<file path="config.mk">
export PLATFORM = asap7
export DESIGN_NAME = boot_sequencer
export DESIGN_NICKNAME = d
export VERILOG_FILES = /design/src/rtl/boot_sequencer.sv
export SDC_FILE = /design/constraint.sdc
export NUM_CORES = 1
export LEC_CHECK = 0
export BUFFER_PORTS_ARGS = -buffer_cell BUFx2_ASAP7_75t_R
export CAP_MARGIN = 20
export CORE_MARGIN = 1
export CORE_UTILIZATION = 55
export CORNER = BC
export CTS_CLUSTER_DIAMETER = 40
export CTS_CLUSTER_SIZE = 24
export DETAILED_ROUTE_END_ITERATION = 12
export PLACE_DENSITY = 0.91
export SYNTH_ARGS = -nofsm -noshare
export SYNTH_HDL_FRONTEND = slang
export SYNTH_SLANG_ARGS = --single-unit
</file>
<file path="constraint.sdc">
# times in ps, capacitances in fF
create_clock -name clock -period 1150 [get_ports clock]
set_input_delay 57.5 -clock clock [delete_from_list [all_inputs] [get_ports clock]]
set_output_delay 57.5 -clock clock [all_outputs]
set_load 1 [all_outputs]
</file>
<file path="src/rtl/boot_sequencer.sv">
// ---------------------------------------------------------------------------
// boot_sequencer
//
// Boot controller sitting downstream of the program loader. It asks the
// loader for a program, waits (with a timeout) for the load to finish, then
// takes over the instruction memory port and reads back the first
// SCAN_WORDS words. While reading, it accumulates a balanced-ternary checksum
// modulo 3^WORD_SIZE. Finally it releases the CPU from reset. The CPU is held
// in reset for the whole load/verify sequence. A load timeout parks the
// block in ERROR with the CPU still held.
//
// Trit encoding, two bits per trit, trit i at bits [2i+1:2i]:
//   2'b00 = 0, 2'b01 = +1, 2'b10 = -1  (2'b11 is read as 0)
//
// Ports:
//   clock          rising-edge system clock
//   reset          synchronous, active-high reset
//   boot_request   level, starts a boot from IDLE
//   start_load     one-cycle pulse to the loader
//   load_complete  level from the loader, only looked at while waiting
//   mem_sel        0 = loader owns memory port, 1 = this block owns it
//   mem_addr       ternary read address, held between reads
//   mem_read       read strobe, data returns on mem_read_data next cycle
//   mem_read_data  ternary read data
//   checksum       ternary sum of the scanned words
//   checksum_valid checksum final, held high
//   cpu_reset      active-high hold on the CPU
//   cpu_run        CPU released and running
//   boot_error     load timeout occurred, held high
// ---------------------------------------------------------------------------
module boot_sequencer #(
    parameter int WORD_SIZE     = 9,
    parameter int MEM_ADDR_SIZE = 6,
    parameter int LOAD_TIMEOUT  = 4096,
    parameter int SCAN_WORDS    = 256
) (
    input  logic                       clock,
    input  logic                       reset,
    input  logic                       boot_request,
    output logic                       start_load,
    input  logic                       load_complete,
    output logic                       mem_sel,
    output logic [2*MEM_ADDR_SIZE-1:0] mem_addr,
    output logic                       mem_read,
    input  logic [2*WORD_SIZE-1:0]     mem_read_data,
    output logic [2*WORD_SIZE-1:0]     checksum,
    output logic                       checksum_valid,
    output logic                       cpu_reset,
    output logic                       cpu_run,
    output logic                       boot_error
);

    localparam int WAIT_W = $clog2(LOAD_TIMEOUT);
    localparam int CNT_W  = $clog2(SCAN_WORDS + 1);

    typedef enum logic [2:0] {
        IDLE, START, WAIT_LOAD, SCAN_REQ, SCAN_ACC, RUN, ERROR
    } state_t;

    state_t                     state_q, state_d;
    logic [WAIT_W-1:0]          waitCnt_q, waitCnt_d;
    logic [CNT_W-1:0]           scanCnt_q, scanCnt_d;
    logic [2*MEM_ADDR_SIZE-1:0] scanAddr_q, scanAddr_d;
    logic [2*MEM_ADDR_SIZE-1:0] memAddr_q, memAddr_d;
    logic [2*WORD_SIZE-1:0]     checksum_q, checksum_d;
    logic startLoad_q, startLoad_d;
    logic memSel_q, memSel_d;
    logic memRead_q, memRead_d;
    logic checksumValid_q, checksumValid_d;
    logic cpuReset_q, cpuReset_d;
    logic cpuRun_q, cpuRun_d;
    logic bootError_q, bootError_d;

    function automatic int tritVal(input logic [1:0] t);
        case (t)
            2'b01:   return 1;
            2'b10:   return -1;
            default: return 0;
        endcase
    endfunction

    function automatic logic [1:0] tritEnc(input int v);
        if (v == 1)       return 2'b01;
        else if (v == -1) return 2'b10;
        else              return 2'b00;
    endfunction

    // Ripple-carry balanced-ternary add over WORD_SIZE trits; the final carry
    // is dropped so the result wraps modulo 3^WORD_SIZE.
    function automatic logic [2*WORD_SIZE-1:0] wordAdd(
        input logic [2*WORD_SIZE-1:0] a,
        input logic [2*WORD_SIZE-1:0] b
    );
        logic [2*WORD_SIZE-1:0] s;
        int carry;
        int t;
        s = '0;
        carry = 0;
        for (int i = 0; i < WORD_SIZE; i++) begin
            t = tritVal(a[2*i +: 2]) + tritVal(b[2*i +: 2]) + carry;
            if (t > 1) begin
                t = t - 3;
                carry = 1;
            end else if (t < -1) begin
                t = t + 3;
                carry = -1;
            end else begin
                carry = 0;
            end
            s[2*i +: 2] = tritEnc(t);
        end
        return s;
    endfunction

    // Address + 1 over MEM_ADDR_SIZE trits. This gives the same result as
    // the word adder on a zero-padded address truncated back to address
    // width, so the address wraps from the top of the range to the bottom.
    function automatic logic [2*MEM_ADDR_SIZE-1:0] addrInc(
        input logic [2*MEM_ADDR_SIZE-1:0] a
    );
        logic [2*MEM_ADDR_SIZE-1:0] s;
        int carry;
        int t;
        s = '0;
        carry = 1;
        for (int i = 0; i < MEM_ADDR_SIZE; i++) begin
            t = tritVal(a[2*i +: 2]) + carry;
            if (t > 1) begin
                t = t - 3;
                carry = 1;
            end else begin
                carry = 0;
            end
            s[2*i +: 2] = tritEnc(t);
        end
        return s;
    endfunction

    // State and datapath registers. Every output is a flop loaded from the
    // decode of the next state, so nothing combinational reaches a port.
    always_ff @(posedge clock) begin
        if (reset) begin
            state_q         <= IDLE;
            waitCnt_q       <= '0;
            scanCnt_q       <= '0;
            scanAddr_q      <= '0;
            memAddr_q       <= '0;
            checksum_q      <= '0;
            startLoad_q     <= 1'b0;
            memSel_q        <= 1'b0;
            memRead_q       <= 1'b0;
            checksumValid_q <= 1'b0;
            cpuReset_q      <= 1'b1;
            cpuRun_q        <= 1'b0;
            bootError_q     <= 1'b0;
        end else begin
            state_q         <= state_d;
            waitCnt_q       <= waitCnt_d;
            scanCnt_q       <= scanCnt_d;
            scanAddr_q      <= scanAddr_d;
            memAddr_q       <= memAddr_d;
            checksum_q      <= checksum_d;
            startLoad_q     <= startLoad_d;
            memSel_q        <= memSel_d;
            memRead_q       <= memRead_d;
            checksumValid_q <= checksumValid_d;
            cpuReset_q      <= cpuReset_d;
            cpuRun_q        <= cpuRun_d;
            bootError_q     <= bootError_d;
        end
    end

    // Next-state and datapath update. load_complete is checked before the
    // timeout, so a load finishing on the last allowed cycle still wins.
    always_comb begin
        state_d    = state_q;
        waitCnt_d  = waitCnt_q;
        scanCnt_d  = scanCnt_q;
        scanAddr_d = scanAddr_q;
        checksum_d = checksum_q;
        case (state_q)
            IDLE: begin
                if (boot_request) state_d = START;
            end
            START: begin
                waitCnt_d = '0;
                state_d   = WAIT_LOAD;
            end
            WAIT_LOAD: begin
                if (load_complete) begin
                    scanAddr_d = '0;
                    scanCnt_d  = '0;
                    checksum_d = '0;
                    state_d    = SCAN_REQ;
                end else if (waitCnt_q == WAIT_W'(LOAD_TIMEOUT - 1)) begin
                    state_d = ERROR;
                end else begin
                    waitCnt_d = waitCnt_q + WAIT_W'(1);
                end
            end
            SCAN_REQ: begin
                state_d = SCAN_ACC;
            end
            SCAN_ACC: begin
                checksum_d = wordAdd(checksum_q, mem_read_data);
                scanAddr_d = addrInc(scanAddr_q);
                if (scanCnt_q == CNT_W'(SCAN_WORDS - 1)) begin
                    state_d = RUN;
                end else begin
                    scanCnt_d = scanCnt_q + CNT_W'(1);
                    state_d   = SCAN_REQ;
                end
            end
            RUN:     state_d = RUN;
            ERROR:   state_d = ERROR;
            default: state_d = IDLE;
        endcase
    end

    // Output decode from the next state. mem_addr only moves when a new read
    // is issued, so it holds its last value between reads.
    always_comb begin
        startLoad_d     = (state_d == START);
        memRead_d       = (state_d == SCAN_REQ);
        memSel_d        = (state_d == SCAN_REQ) || (state_d == SCAN_ACC) || (state_d == RUN);
        checksumValid_d = (state_d == RUN);
        cpuRun_d        = (state_d == RUN);
        cpuReset_d      = (state_d != RUN);
        bootError_d     = (state_d == ERROR);
        memAddr_d       = (state_d == SCAN_REQ) ? scanAddr_d : memAddr_q;
    end

    assign start_load     = startLoad_q;
    assign mem_sel        = memSel_q;
    assign mem_addr       = memAddr_q;
    assign mem_read       = memRead_q;
    assign checksum       = checksum_q;
    assign checksum_valid = checksumValid_q;
    assign cpu_reset      = cpuReset_q;
    assign cpu_run        = cpuRun_q;
    assign boot_error     = bootError_q;

endmodule

</file>
[Word-level counts from Yosys, hierarchy flattened]
Index checks and enable logic that the tools add are counted.
Word-level totals
  register bits after elaboration: 72
  input port bits: 22
  output and inout bits: 37
  logic and storage cells: 355
Cells by class
  add/sub/neg operators: 49
  magnitude comparators: 24
  equality and inequality tests: 96
  mux-type cells: 166
  reductions and logical operators: 8
Operator list (count)
  32-bit two-way mux: 92
  32-bit one-hot mux with 2 select lines: 24
  32-bit adder: 22
  32-bit by 1-bit equality test with 1-bit output (second input constant): 15
  32-bit by 2-bit equality test with 1-bit output (second input constant): 15
  32-bit by 2-bit greater-than comparator with 1-bit output (second input constant): 15
  32-bit by 3-bit subtractor with 32-bit output (second input constant): 15
  32-bit by 3-bit adder with 32-bit output (second input constant): 9
  32-bit by 1-bit less-than comparator with 1-bit output (second input constant): 9
  2-bit two-way mux: 30
  2-bit by 1-bit equality test with 1-bit output (second input constant): 24
  2-bit equality test (second input constant): 24
  12-bit one-hot mux with 2 select lines: 2
  12-bit two-way mux: 3
  18-bit one-hot mux with 2 select lines: 1
  32-bit by 2-bit adder with 32-bit output (second input constant): 1
  3-bit one-hot mux with 7 select lines: 1
  3-bit equality test (second input constant): 6
  18-bit two-way mux: 1
  9-bit two-way mux: 2
  9-bit one-hot mux with 2 select lines: 1
  12-bit by 1-bit adder with 12-bit output (second input constant): 1
  12-bit equality test (second input constant): 1
  3-bit two-way mux: 4
  12 further kinds: 25

[Longest topological paths before layout]
Gate-level depths: netlist of run 1.
  depth in word-level cells: 52
  mapped depth: 49
  mapped depth without buffers: 45

[Least setup slack after synthesis of run 1]
OpenSTA, ideal clock, no wires.
  path type: input port to flip-flop
  start: in mem_read_data[0]
  end: reg checksum_q[17], in the netlist checksum[17]
  setup time: 15.2 ps
  arrival time: 1201.5 ps
  data required time: 1134.8 ps
  setup slack: -66.7 ps
  stages: 41
  path buffers: 2
  cells stage by stage: INVx1 -> AND4x1 -> BUFx6f -> AO21x1 -> FAx1 -> BUFx2 -> INVx1 -> AND2x2 -> AO222x2 -> FAx1 -> XNOR2x2 -> XNOR2x2 -> XNOR2x2 -> AND3x1 -> OR2x2 -> FAx1 -> OR3x1 -> OA211x2 -> (+5 left out) -> OR3x1 -> AO21x1 -> OA21x2 -> FAx1 -> OR3x1 -> NAND3x1 -> FAx1 -> INVx1 -> AND3x1 -> AOI221x1 -> AND2x2 -> XNOR2x2 -> FAx1 -> INVx1 -> AND3x1 -> AO32x1 -> AO32x1 -> OA211x2
Between the ends
  cells in the longest elaborated chain, start to end: 52
  elaborated cells on any way between the ends: 65
  classes of those cells: add/sub (11); order compare (18); eq/ne (4); mux (32)
Ends and longest elaborated chain
  start: declaration: RTL line 45  | input logic [2*WORD_SIZE-1:0] mem_read_data,
  2-bit equality test or 2-bit by 1-bit equality test with 1-bit output (tied branches): RTL line 75  | case (t)
  32-bit one-hot mux with 2 select lines (*): RTL line 75
  32-bit two-way mux (*): RTL line 181  | case (state_q)
  32-bit adder (*): RTL line 100  | t = tritVal(a[2*i +: 2]) + tritVal(b[2*i +: 2]) + carry;
  32-bit by 1-bit less-than comparator with 1-bit output: RTL line 104  | end else if (t < -1) begin
  32-bit two-way mux: RTL line 104
  32-bit two-way mux (*): RTL line 101  | if (t > 1) begin
  32-bit two-way mux (*): RTL line 181
  (+36 left out)
  32-bit by 3-bit adder with 32-bit output or 32-bit by 1-bit less-than comparator with 1-bit output (tied branches): RTL line 105, 104
  32-bit two-way mux: RTL line 104
  32-bit two-way mux (*): RTL line 101
  32-bit two-way mux (*): RTL line 181
  32-bit by 1-bit equality test with 1-bit output: RTL line 84  | else if (v == -1) return 2'b10;
  2-bit two-way mux: RTL line 84
  2-bit two-way mux (*): RTL line 83  | if (v == 1) return 2'b01;
  18-bit one-hot mux with 2 select lines (*): RTL line 181
  end signal: assignment: RTL line 162  | checksum_q <= checksum_d;
  end: declaration: RTL line 65  | logic [2*WORD_SIZE-1:0] checksum_q, checksum_d;
Every way passes the cells marked *; elsewhere a longest branch is shown, timed or not. The select of a mux whose other input is x is not followed.
A chain may end at the register's enable or synchronous reset.

[Worst setup path after layout of run 1]
  start: reg checksum_q[0], in the netlist checksum[0]
  end: reg checksum_q[17], in the netlist checksum[17]
Between the ends
  cells in the longest elaborated chain, start to end: 52
  elaborated cells on any way between the ends: 65
  classes of those cells: add/sub (11); order compare (18); eq/ne (4); mux (32)
Ends and longest elaborated chain (RTL line)
  2-bit equality test or 2-bit by 1-bit equality test with 1-bit output (tied branches): 75
  32-bit one-hot mux with 2 select lines (*): 75
  32-bit two-way mux (*): 181
  32-bit adder (*): 100
  32-bit by 1-bit less-than comparator with 1-bit output: 104
  32-bit two-way mux: 104
  32-bit two-way mux (*): 101
  32-bit two-way mux (*): 181
  (+36 left out)
  32-bit by 3-bit adder with 32-bit output or 32-bit by 1-bit less-than comparator with 1-bit output (tied branches): 105, 104
  32-bit two-way mux: 104
  32-bit two-way mux (*): 101
  32-bit two-way mux (*): 181
  32-bit by 1-bit equality test with 1-bit output: 84
  2-bit two-way mux: 84
  2-bit two-way mux (*): 83
  18-bit one-hot mux with 2 select lines (*): 181
Marked as above.

==> results of run 1 <==
==> where the power goes <==
group          switching, mW  internal (mW)  total, mW
logic                  0.103         0.0952      0.198
registers            0.00227         0.0981      0.100
clock network         0.0403         0.0233     0.0636
==> cell usage after synthesis (20+ instances only) <==
library cell | count | area share, %
AND2x2_ASAP7_75t_R | 35 | 3.7
AND3x1_ASAP7_75t_R | 35 | 3.7
AO21x1_ASAP7_75t_R | 49 | 5.2
AOI21x1_ASAP7_75t_R | 20 | 2.8
BUFx2_ASAP7_75t_R | 31 | 2.8
DFFHQNx1_ASAP7_75t_R | 72 | 26
INVx1_ASAP7_75t_R | 96 | 5.1
NAND2x1_ASAP7_75t_R | 57 | 6.1
NOR2x1_ASAP7_75t_R | 29 | 3.1
OA211x2_ASAP7_75t_R | 29 | 4.1
OA21x2_ASAP7_75t_R | 35 | 4.3
OAI21x1_ASAP7_75t_R | 20 | 2.8
OR3x1_ASAP7_75t_R | 39 | 4.2
XNOR2x2_ASAP7_75t_R | 28 | 5.5
==> layer usage <==
layer / vias to the layer above / track usage (%)
M1: 2471 / -
M3: 322 / 20.4
M2: 3348 / 20.7
M5: 0 / 1.63
M4: 39 / 3.33
M6: 0 / 0
M7: - / 0
==> flip-flops by register name, summed over array words and instances (netlist names) <==
name        cells
boot_error      1
checksum       18
cpu_reset       1
cpu_run         1
mem_addr       12
mem_read        1
mem_sel         1
scanAddr_q     12
scanCnt_q       9
start_load      1
state_q         3
waitCnt_q      12
==> what timing repair did <==
action,4_1_cts,5_1_grt
pin swaps,1,2
endpoints found under the setup margin,1,1
setup buffers,3,6
endpoints found under the hold margin,0,0
hold buffers,0,0
==> worst max-delay path by stage <==
stage | startpoint | to
global placement | mem_read_data[0] | checksum[17]$_SDFFE_PP0P_
finish | checksum[0]$_SDFFE_PP0P_ | checksum[17]$_SDFFE_PP0P_
detailed placement | mem_read_data[0] | checksum[17]$_SDFFE_PP0P_
global route | checksum[0]$_SDFFE_PP0P_ | checksum[17]$_SDFFE_PP0P_
CTS | checksum[0]$_SDFFE_PP0P_ | checksum[17]$_SDFFE_PP0P_
floorplan | mem_read_data[0] | checksum[17]$_SDFFE_PP0P_
==> final cells by class <==
class | instances | area, µm²
Clock inverter | 7 | 0.875
Multi-Input combinational cell | 493 | 54.0
Fill cell | 728 | 54.4
Sequential cell | 72 | 21.0
Tap cell | 88 | 2.57
Clock buffer | 9 | 0.919
Timing Repair Buffer | 79 | 6.07
Inverter | 98 | 4.49
==> kinds of logic (layout without fill, tap and decap cells) <==
| kind of cell | after synthesis | after routing | synth area share [%] |
|---|---|---|---|
| AO/OA/AOI/OAI | 190 | 190 | 26.5 |
| adder cells (fa/ha/maj) | 15 | 15 | 3.28 |
| AND/OR/NAND/NOR | 246 | 246 | 27.7 |
| buffers and inverters | 133 | 193 | 8.77 |
| XOR/XNOR | 42 | 42 | 8.20 |
| flip-flops | 72 | 72 | 25.6 |
==> stage by stage <==
step | setup WS [ps] | utilization [%] | TNS, ps
after floorplan | -32.6 | - | -32.6
after global placement | 0.255 | 60.5 | 0
after detailed placement | -31.3 | 60.5 | -31.3
after CTS | 14.0 | 62.0 | 0
after global routing | -1.70 | 62.3 | -1.70
final | 33.7 | 62.3 | 0
==> critical path, delay by kind of cell, from the launching register on <==
kind / cells / cell delay, ps
and+or+nand+nor: 13 / 269
adders and majority gates: 8 / 268
AOI/OAI and AO/OA: 12 / 218
buffers and inverters: 9 / 193
xor gates and xnor gates: 4 / 102
DFF: 1 / 51
==> results.txt, run 1 <==
The startpoint identified for the worst hold timing path is boot_request. Once placement completed, the tool counted placed cells totaling 821. After synthesis, the share of flip-flops with an asynchronous set or reset is 0%.

Setup slack on the worst reg-to-reg path comes out at 34 ps. The run finished with clean final reports. The number of max-slew violations in the final report is 0, and the actual transition at the worst max-transition pin is 172 ps.

The worst hold path passes through 2 cells. The largest driver fanout on the critical path was 9; the half-perimeter wire length after detailed placement was 1120 µm. In this run the standard cell core region covers 144 µm².

The part of the Yosys area used for sequential elements is 25.6%, and the number of buffers on the longest clock path is 2. The logs give 0 for the post-cts gate resize count and 1550 µm for the total length of routed wires. Signal routing reaches up to M5. Count of warnings emitted by yosys: 1.

For the count of endpoints failing setup in the final report, the log shows 0. Global routing consumed, over all layers together, 9.56% of the routing resources. The total power after layout came out at 0.362 mW. Among all stages on the critical path, the largest delay is contributed by FAx1_ASAP7_75t_R. The startpoint type of the worst setup path is a register. At the end of routability-driven placement, the weighted congestion stood at 0.554. The number of synthesized register bits was 72; the number of cells produced by synthesis was 698. For this run, design rule violations remaining after detail routing come to 0.

The effective utilization at floorplan is 56.9%, and the portion of the clock cycle consumed by the worst path in the final layout is 97.1%. The mean cell area of the mapped netlist was 0.118 µm². The final critical path time including I/O delays and setup works out to 1116 ps. The number of cells on the worst reg-to-reg path is 46. The final layout contains 785 nets. Clock latency on the worst-skew pair, taken at its later pin, is 49 ps. The number of violations reported at the end of detailed-routing iteration 0 was 162; the cell area power density was 4020 nW/µm². Between clock sinks in the finished design, the worst skew comes to 3.33 ps. During I/O placement, the number of pins put on the boundary was 59.

In the final routing, the length of wire on M2 measures 557 µm. When the netlist entered floorplanning its net count stood at 730. The unique cell type count in the Yosys netlist was 47. The total overflow left after global routing is 0. The finished layout holds 846 standard cells, fillers aside. With fillers left out, the area of the finished cells amounts to 90.0 µm². The clock drives 72 sinks. Port buffering added 58 buffers. The delay of the slowest critical-path stage is 53 ps, and the peak supply drop is 1310 µV. Leaving out fill and tap cells, the most frequent cells in the layout are 94 x INVx1_ASAP7_75t_R, 71 x DFFHQNx1_ASAP7_75t_R, 58 x BUFx2_ASAP7_75t_R.

The die height was 14.2 µm. The count of nets left with antenna violations after detail routing is 0, and the data arrival time of the worst path is 1157 ps. Average via count per standard cell: 7.30.

STA classifies the critical path endpoint as a register. In this run the critical register-to-register path is launched from checksum[0]$_SDFFE_PP0P_. Number of placement rows: 44. Cells with a size suffix above 1 make up 36.9% of the layout. For hold timing, the worst endpoint is start_load$_SDFF_PP0_.

Total leakage power: 61.7 nW. Total die area: 202 µm². Relative to the synthesized area, the layout overhead comes to 9.47%. For the total vias in the final route, the log shows 6180. TritonCTS built the clock tree. The tools report the post-synthesis instance area as 82.2 µm². The setup path with the least slack is of type reg2reg. The data required time of the worst path was 1191 ps; the detail-routed net length per standard cell was 1.83 µm. The top achievable clock speed is 0.896 GHz. The cell at the root of the clock tree is BUFx4_ASAP7_75t_R. After clock tree synthesis, the clock-pin slew on the worst setup and hold paths is 20 ps.

For the post-placement cell area, the log shows 87.4 µm². Hold is met by 24.8 ps. The path class of the tightest hold or removal check is in2reg. The tools report the number of buffers created by CTS as 9. The first global-routing pass estimated 2560 µm of wire. The routed design uses 812 µm of M3 wire. The largest net degree at the start of global routing came out at 34. In this run the horizontal extent of the chip is 14.2 µm. The cell type with the highest occurrence count on the critical path is FAx1_ASAP7_75t_R. Wire segments on M4 add up to 147 µm in the final route. The worst pin sits at a relative slew slack of 46.4%.

The tools report the number of failing hold endpoints at the final stage as 0. Via count of the first global-routing pass: 5877. First-pass detailed-route iteration total: 4.

Among all flip-flop cells after synthesis, the most frequent one is DFFHQNx1_ASAP7_75t_R. The clock tree synthesis step divided the H-tree into 3 levels. For the max-capacitance violation count, the log shows 0. Leaving out fill and tap cells, the most frequent cell in the layout is INVx1_ASAP7_75t_R.

The end of the worst register-to-register path was checksum[17]$_SDFFE_PP0P_. The total inserted antenna cells came out at 0.
Note: power is estimated with default switching activity, not from simulation.
==> inputs of run 2 (changes only) <==
Settings changed: CTS_BUF_LIST set to BUFx8_ASAP7_75t_R BUFx16f_ASAP7_75t_R, MAX_ROUTING_LAYER set to M5.
==> results.txt, run 2 (synthesis results as in run 1) <==
Entering global routing, the biggest net connects 34 pins. The number of failing hold endpoints at the final stage is 0, and the final design area excluding fillers is 90.9 µm². The logs give 1146 ps for the data arrival time of the worst path and 0.898 GHz for the top achievable clock speed. For this run, design rule violations remaining after detail routing come to 0. For this run, the slowest stage of the critical path takes 62 ps. Setup violations remaining at the end of the flow were counted as 0. Number of filler instances in the final layout: 708. The net total in the final layout is 785, and the cell area power density is 4310 nW/µm². Global routing used 2.43% of the available M4 tracks. The H-tree depth was 3. For this block, the via count after detailed routing is 6192. In the final layout, the share of cells above drive strength 1 is 36.8%. The first global-routing pass estimated 2550 µm of wire. M3 track utilization from global routing: 20.7%. Clock tree synthesis selected as its root buffer the cell BUFx8_ASAP7_75t_R. The floorplan has 44 rows. The portion of the clock cycle consumed by the worst path in the final layout was 96.8%. Highest-utilization routing layer at the global route stage: M3.

For the post-placement cell area, the log shows 87.4 µm². For the worst-skew pair, the clock arrives at the later sink with an insertion delay of 41 ps. From bottom edge to top edge, the die measures 14.2 µm. Detailed placement ended at an HPWL of 1140 µm.

The startpoint type of the worst setup path is a register. The worst setup path is captured at a register. The number of buffers created by CTS was 9; the final critical path time including I/O delays and setup was 1113 ps.

The average via count per standard cell is 7.32, and the effective utilization at floorplan is 56.9%. For the final database, setup skew stands at 2.59 ps. From synthesis to final layout, the design area changed by 10.6%. Once the clock tree was built, the resizer swapped 0 gates to a different size.

In the final timing run, aggregate negative setup slack is 0 ps. The floorplan step set the die width to 14.2 µm. The most numerous cell type found on the critical path is FAx1_ASAP7_75t_R.

The clock sink count is 72. VDD sags by at most 1390 µV. Of all nets on the critical path, the largest fanout is 9. The run gives 144 µm² as the core outline area. The standard cell with the maximum stage delay on the critical path was FAx1_ASAP7_75t_R. TritonCTS built the clock tree. Summed over all layers, the global routing overflow is 0. The run gives 2 as the number of buffers on the longest clock path.

The critical path is of the reg2reg type. Once detail routing completed, the nets flagged for antenna violations numbered 0. The congestion estimate from routability-driven global placement came to 0.596.

The post-CTS clock slew at the launch and capture registers of the worst setup and hold paths was 12 ps. The run gives 0 as the number of max-slew violations in the final report. The register with the most flip-flops in the layout has 18 of them.

Total die area: 202 µm². At the worst endpoint, the required time is 1183 ps. Max-cap violations in this run came to 0.

59 I/O pins were placed. The run gives 4 as the first-pass detailed-route iteration total. In this run the static leakage power is 63.0 nW. The tools report the M2 usage in global routing as 20.6%.

The library cell used most frequently in the layout, excluding fill and tap cells, is INVx1_ASAP7_75t_R. In the layout the commonest cells are 95 x INVx1_ASAP7_75t_R, 71 x DFFHQNx1_ASAP7_75t_R, 58 x BUFx2_ASAP7_75t_R. Headroom to the max-slew limit came out at 45.8%. The flow ran to the end, and the final reports show no timing, DRC or antenna violations.

At the pin with the least slew margin, the transition time is 173 ps. The tools report the total inserted antenna cells as 0. Via count of the first global-routing pass: 5892. Global routing consumed, over all layers together, 12.3% of the routing resources.

After the first detailed-routing iteration, the DRC count stood at 156. The tightest min-delay check is of the in2reg type. The detail-routed net length per standard cell is 1.82 µm, and the count of port buffers added during placement is 58. The routed design has 1540 µm of wire.
## run 2: per-layer routing
| metal | vias up | wire [µm] |
|---|---|---|
| M2 | 3358 | 560 |
| M4 | 40 | 130 |
| M7 | - | 0 |
| M5 | 0 | 32 |
| M6 | 0 | 0 |
| M3 | 323 | 818 |
| M1 | 2471 | - |
## run 2: layout make-up
class	instances	area [µm²]	area share, %
multi-input cells	493	54.0	59.4
well taps	88	2.57	2.82
repair buffers	79	6.18	6.80
inverters	98	4.49	4.94
flip-flops and latches	72	21.0	23.1
clock inverters	5	0.408	0.449
clock buffers	11	2.22	2.44
## run 2: path summary, 6_finish.rpt
check | startpoint | endpoint | slack (ps) | depth (start not counted)
min | boot_request | start_load$_SDFF_PP0_ | 36 | 2
max reg2reg | checksum[0]$_SDFFE_PP0P_ | checksum[17]$_SDFFE_PP0P_ | 37 | 45
min reg2reg | scanCnt_q[4]$_SDFFE_PP0P_ | scanCnt_q[4]$_SDFFE_PP0P_ | 47 | 2
max | checksum[0]$_SDFFE_PP0P_ | checksum[17]$_SDFFE_PP0P_ | 37 | 45
## run 2: timing repair
item,CTS,global route
setup buffers,3,6
setup endpoints to repair,1,1
hold endpoints to repair,0,0
pin swaps,1,2
hold buffers,0,0
## run 2: where the power goes
part           switching (mW)  internal (mW)
combinational           0.102         0.0958
clock                  0.0391         0.0534
sequential            0.00225         0.0988
total                   0.144          0.248
## run 2: through the flow
stage,utilization [%],instances,hold WS (ps),power (mW),setup slack [ps]
final,63.0,846,35.9,0.392,36.7
after global routing,63.0,846,33.7,0.403,-0.0420
after CTS,62.5,840,34.6,0.388,11.7
after detailed placement,60.5,821,47.0,0.296,-34.5
after global placement,60.5,821,45.5,0.291,0.153
after floorplan,-,698,44.0,0.276,-32.6
## run 2: critical path: cells and delay by family, from the launching register on
kind	cells	cell delay, ps
compound gates	11	205
xor+xnor	5	125
fa+ha+maj	8	272
buf+inv	9	197
flops	1	49
simple gates	12	250
==> inputs of run 3 (changes only) <==
Settings changed: CORE_UTILIZATION 55 to 35, GPL_ROUTABILITY_DRIVEN set to 0, PLACE_DENSITY 0.91 to 0.68.
==> results.txt, run 3 (synthesis results as in run 1) <==
0 antenna diodes ended up in the layout. The filler-free cell count of the finished design was 875. In this run the number of H-tree levels came out at 3.

For the core outline area, the log shows 231 µm². The logs give 72 for the clock sink count and 88.7 µm² for the post-placement cell area. TritonCTS built the clock tree. In this run the remaining antenna-violating nets after routing total 0.

The run gives 1300 µV as the peak supply drop. The logs give 0 for the count of endpoints failing setup in the final report and 5432 for the via count of the first global-routing pass. The kind of cell with the highest combined delay on the critical path was adder cells. The source-to-sink clock delay at the later pin of the worst-skew pair is 42 ps. The number of failing hold endpoints at the final stage was 0; the number of flip-flops in the largest register was 18. Setup repair after global routing left no endpoint under its margin. The logs give 51 ps for the worst reg-to-reg setup slack and 4 for the first-pass detailed-route iteration total. The tool flagged a number of max-cap violations equal to 0. The run gives 91.8 µm² as the final design area excluding fillers.

The logs give 2 for the number of buffers on the longest clock path and 127 for the number of violations reported at the end of detailed-routing iteration 0. Once the floorplan was initialized, standard cells occupied 35.6% of the core. STA puts the critical path data required time at 1183 ps. The initialized floorplan defines 56 standard-cell rows. The startpoint identified for the worst hold timing path is boot_request. Registers take 21.0 µm². The run gives 0.910 GHz as the top achievable clock speed. In the finished design, the share of the clock period the worst path needs comes to 95.6%. The total vias in the final route came out at 6015. The tools report the type of element capturing the critical path as a register. For this design the ratio of total power to cell area is 4210 nW/µm². Data on the critical path arrives at its endpoint at 1132 ps. The die is 17.3 µm tall. Cells with a size suffix above 1 make up 37.4% of the layout. For the residual overflow from global routing, the log shows 0. The setup path with the least slack is of type reg2reg. The number of filler instances in the final layout was 1173; the final critical path time including I/O delays and setup was 1099 ps. The logs give 3.02 ps for the setup skew after layout and 300 µm² for the total die area. Entering global routing, the biggest net connects 34 pins. Tracing the worst setup path back leads to its startpoint at checksum[0]$_SDFFE_PP0P_. During placement, the flow inserted port buffers numbering 58. In the routed layout, each cell is associated on average with a via count of 6.87. For the pin with the worst max-slew slack, the measured transition is 178 ps. The cell sitting at the root of the clock tree is a BUFx8_ASAP7_75t_R.

Buffers inserted to repair hold after CTS numbered 0. Along the worst path, the maximum fanout reaches 9. For this design, the slowest cell found on the critical path is FAx1_ASAP7_75t_R.

For the remaining max-slew budget at the tightest pin, the log shows 44.3%. The half-perimeter wire length after detailed placement came out at 1120 µm. The startpoint type of the worst setup path was a register. In the final layout, the multi-input gates occupy 54.0 µm². The library cells used most frequently in the layout, excluding fill and tap cells, are 94 x INVx1_ASAP7_75t_R, 71 x DFFHQNx1_ASAP7_75t_R, 58 x BUFx2_ASAP7_75t_R. The number of max-slew violations in the final report was 0; the post-synthesis to final-layout area growth was 11.7%.

The tools report the startpoint of the worst-slack reg-to-reg timing path as checksum[0]$_SDFFE_PP0P_. For the post-layout utilization of the core, the log shows 39.7%. The count of buffer and inverter cells on the critical path came out at 8.

The number of gates resized after CTS was 0. In the routed design, unresolved DRC markers number 0. I/O pin total: 59. The total leakage power is 63.1 nW.

Cell count after placement: 852. The cell type with the highest occurrence count on the critical path is FAx1_ASAP7_75t_R. After detailed routing, the average wire length per cell comes to 1.74 µm. The total length of routed wires was 1520 µm. The horizontal die dimension is 17.3 µm. The first global-routing pass estimated 2500 µm of wire. The aggregate global-route resource usage came out at 8.06%. The library cell used most frequently in the layout, excluding fill and tap cells, is INVx1_ASAP7_75t_R. After clock tree synthesis, the clock-pin slew on the worst setup and hold paths is 13 ps. The run finished with clean final reports. The worst hold path belongs to the class in2reg. The final layout contains 790 nets.

The number of buffers created by CTS is 9. Setup total negative slack on the finished layout was measured at 0 ps. In this design, the stage delay of the slowest critical-path cell is 55 ps.
## run 3: changes by cell type in the layout (fill, tap and decap cells not counted), sizes merged
cell | previous run | this run
BUF | 90 | 95
## run 3: area by class of cell
cell class,count,share of cell area [%]
clock buffer,11,2.26
clock inverter,5,0.476
inverter,98,4.89
multi-input combinational,493,58.9
sequential,72,22.9
tap,112,3.56
timing repair buffer,84,7.08
## run 3: final timing paths
| path | cells after the start | end |
|---|---|---|
| hold reg to reg | 2 | scanCnt_q[4]$_SDFFE_PP0P_ |
| setup reg to reg | 45 | checksum[17]$_SDFFE_PP0P_ |
| hold / removal | 2 | start_load$_SDFF_PP0_ |
| setup / recovery | 45 | checksum[17]$_SDFFE_PP0P_ |
## run 3: stage by stage
stage | total power, mW | setup slack, ps | hold slack [ps]
CTS | 0.386 | 2.57 | 32.7
global route | 0.400 | 12.4 | 32.4
detailed placement | 0.297 | -46.0 | 45.7
finish | 0.387 | 51.2 | 34.2
global placement | 0.297 | -31.1 | 45.9
floorplan | 0.276 | -32.6 | 44.0
## run 3: per-layer routing
metal	vias up	track usage (%)	wire length, µm
M2	3219	14.4	616
M7	-	-	0
M5	0	1.17	32
M6	0	-	0
M1	2481	-	-
M3	277	12.4	746
M4	38	2.22	126
## run 3: power breakdown
| group | internal, mW | switching (mW) | total, mW |
|---|---|---|---|
| sequential | 0.0988 | 0.00225 | 0.101 |
| combinational | 0.0968 | 0.100 | 0.197 |
| clock | 0.0498 | 0.0389 | 0.0887 |
| total | 0.245 | 0.141 | 0.387 |
## run 3: repair_timing
item	4_1_cts	5_1_grt
setup endpoints to repair	1	1
hold endpoints to repair	0	0
setup buffers	2	5
pin swaps	1	2
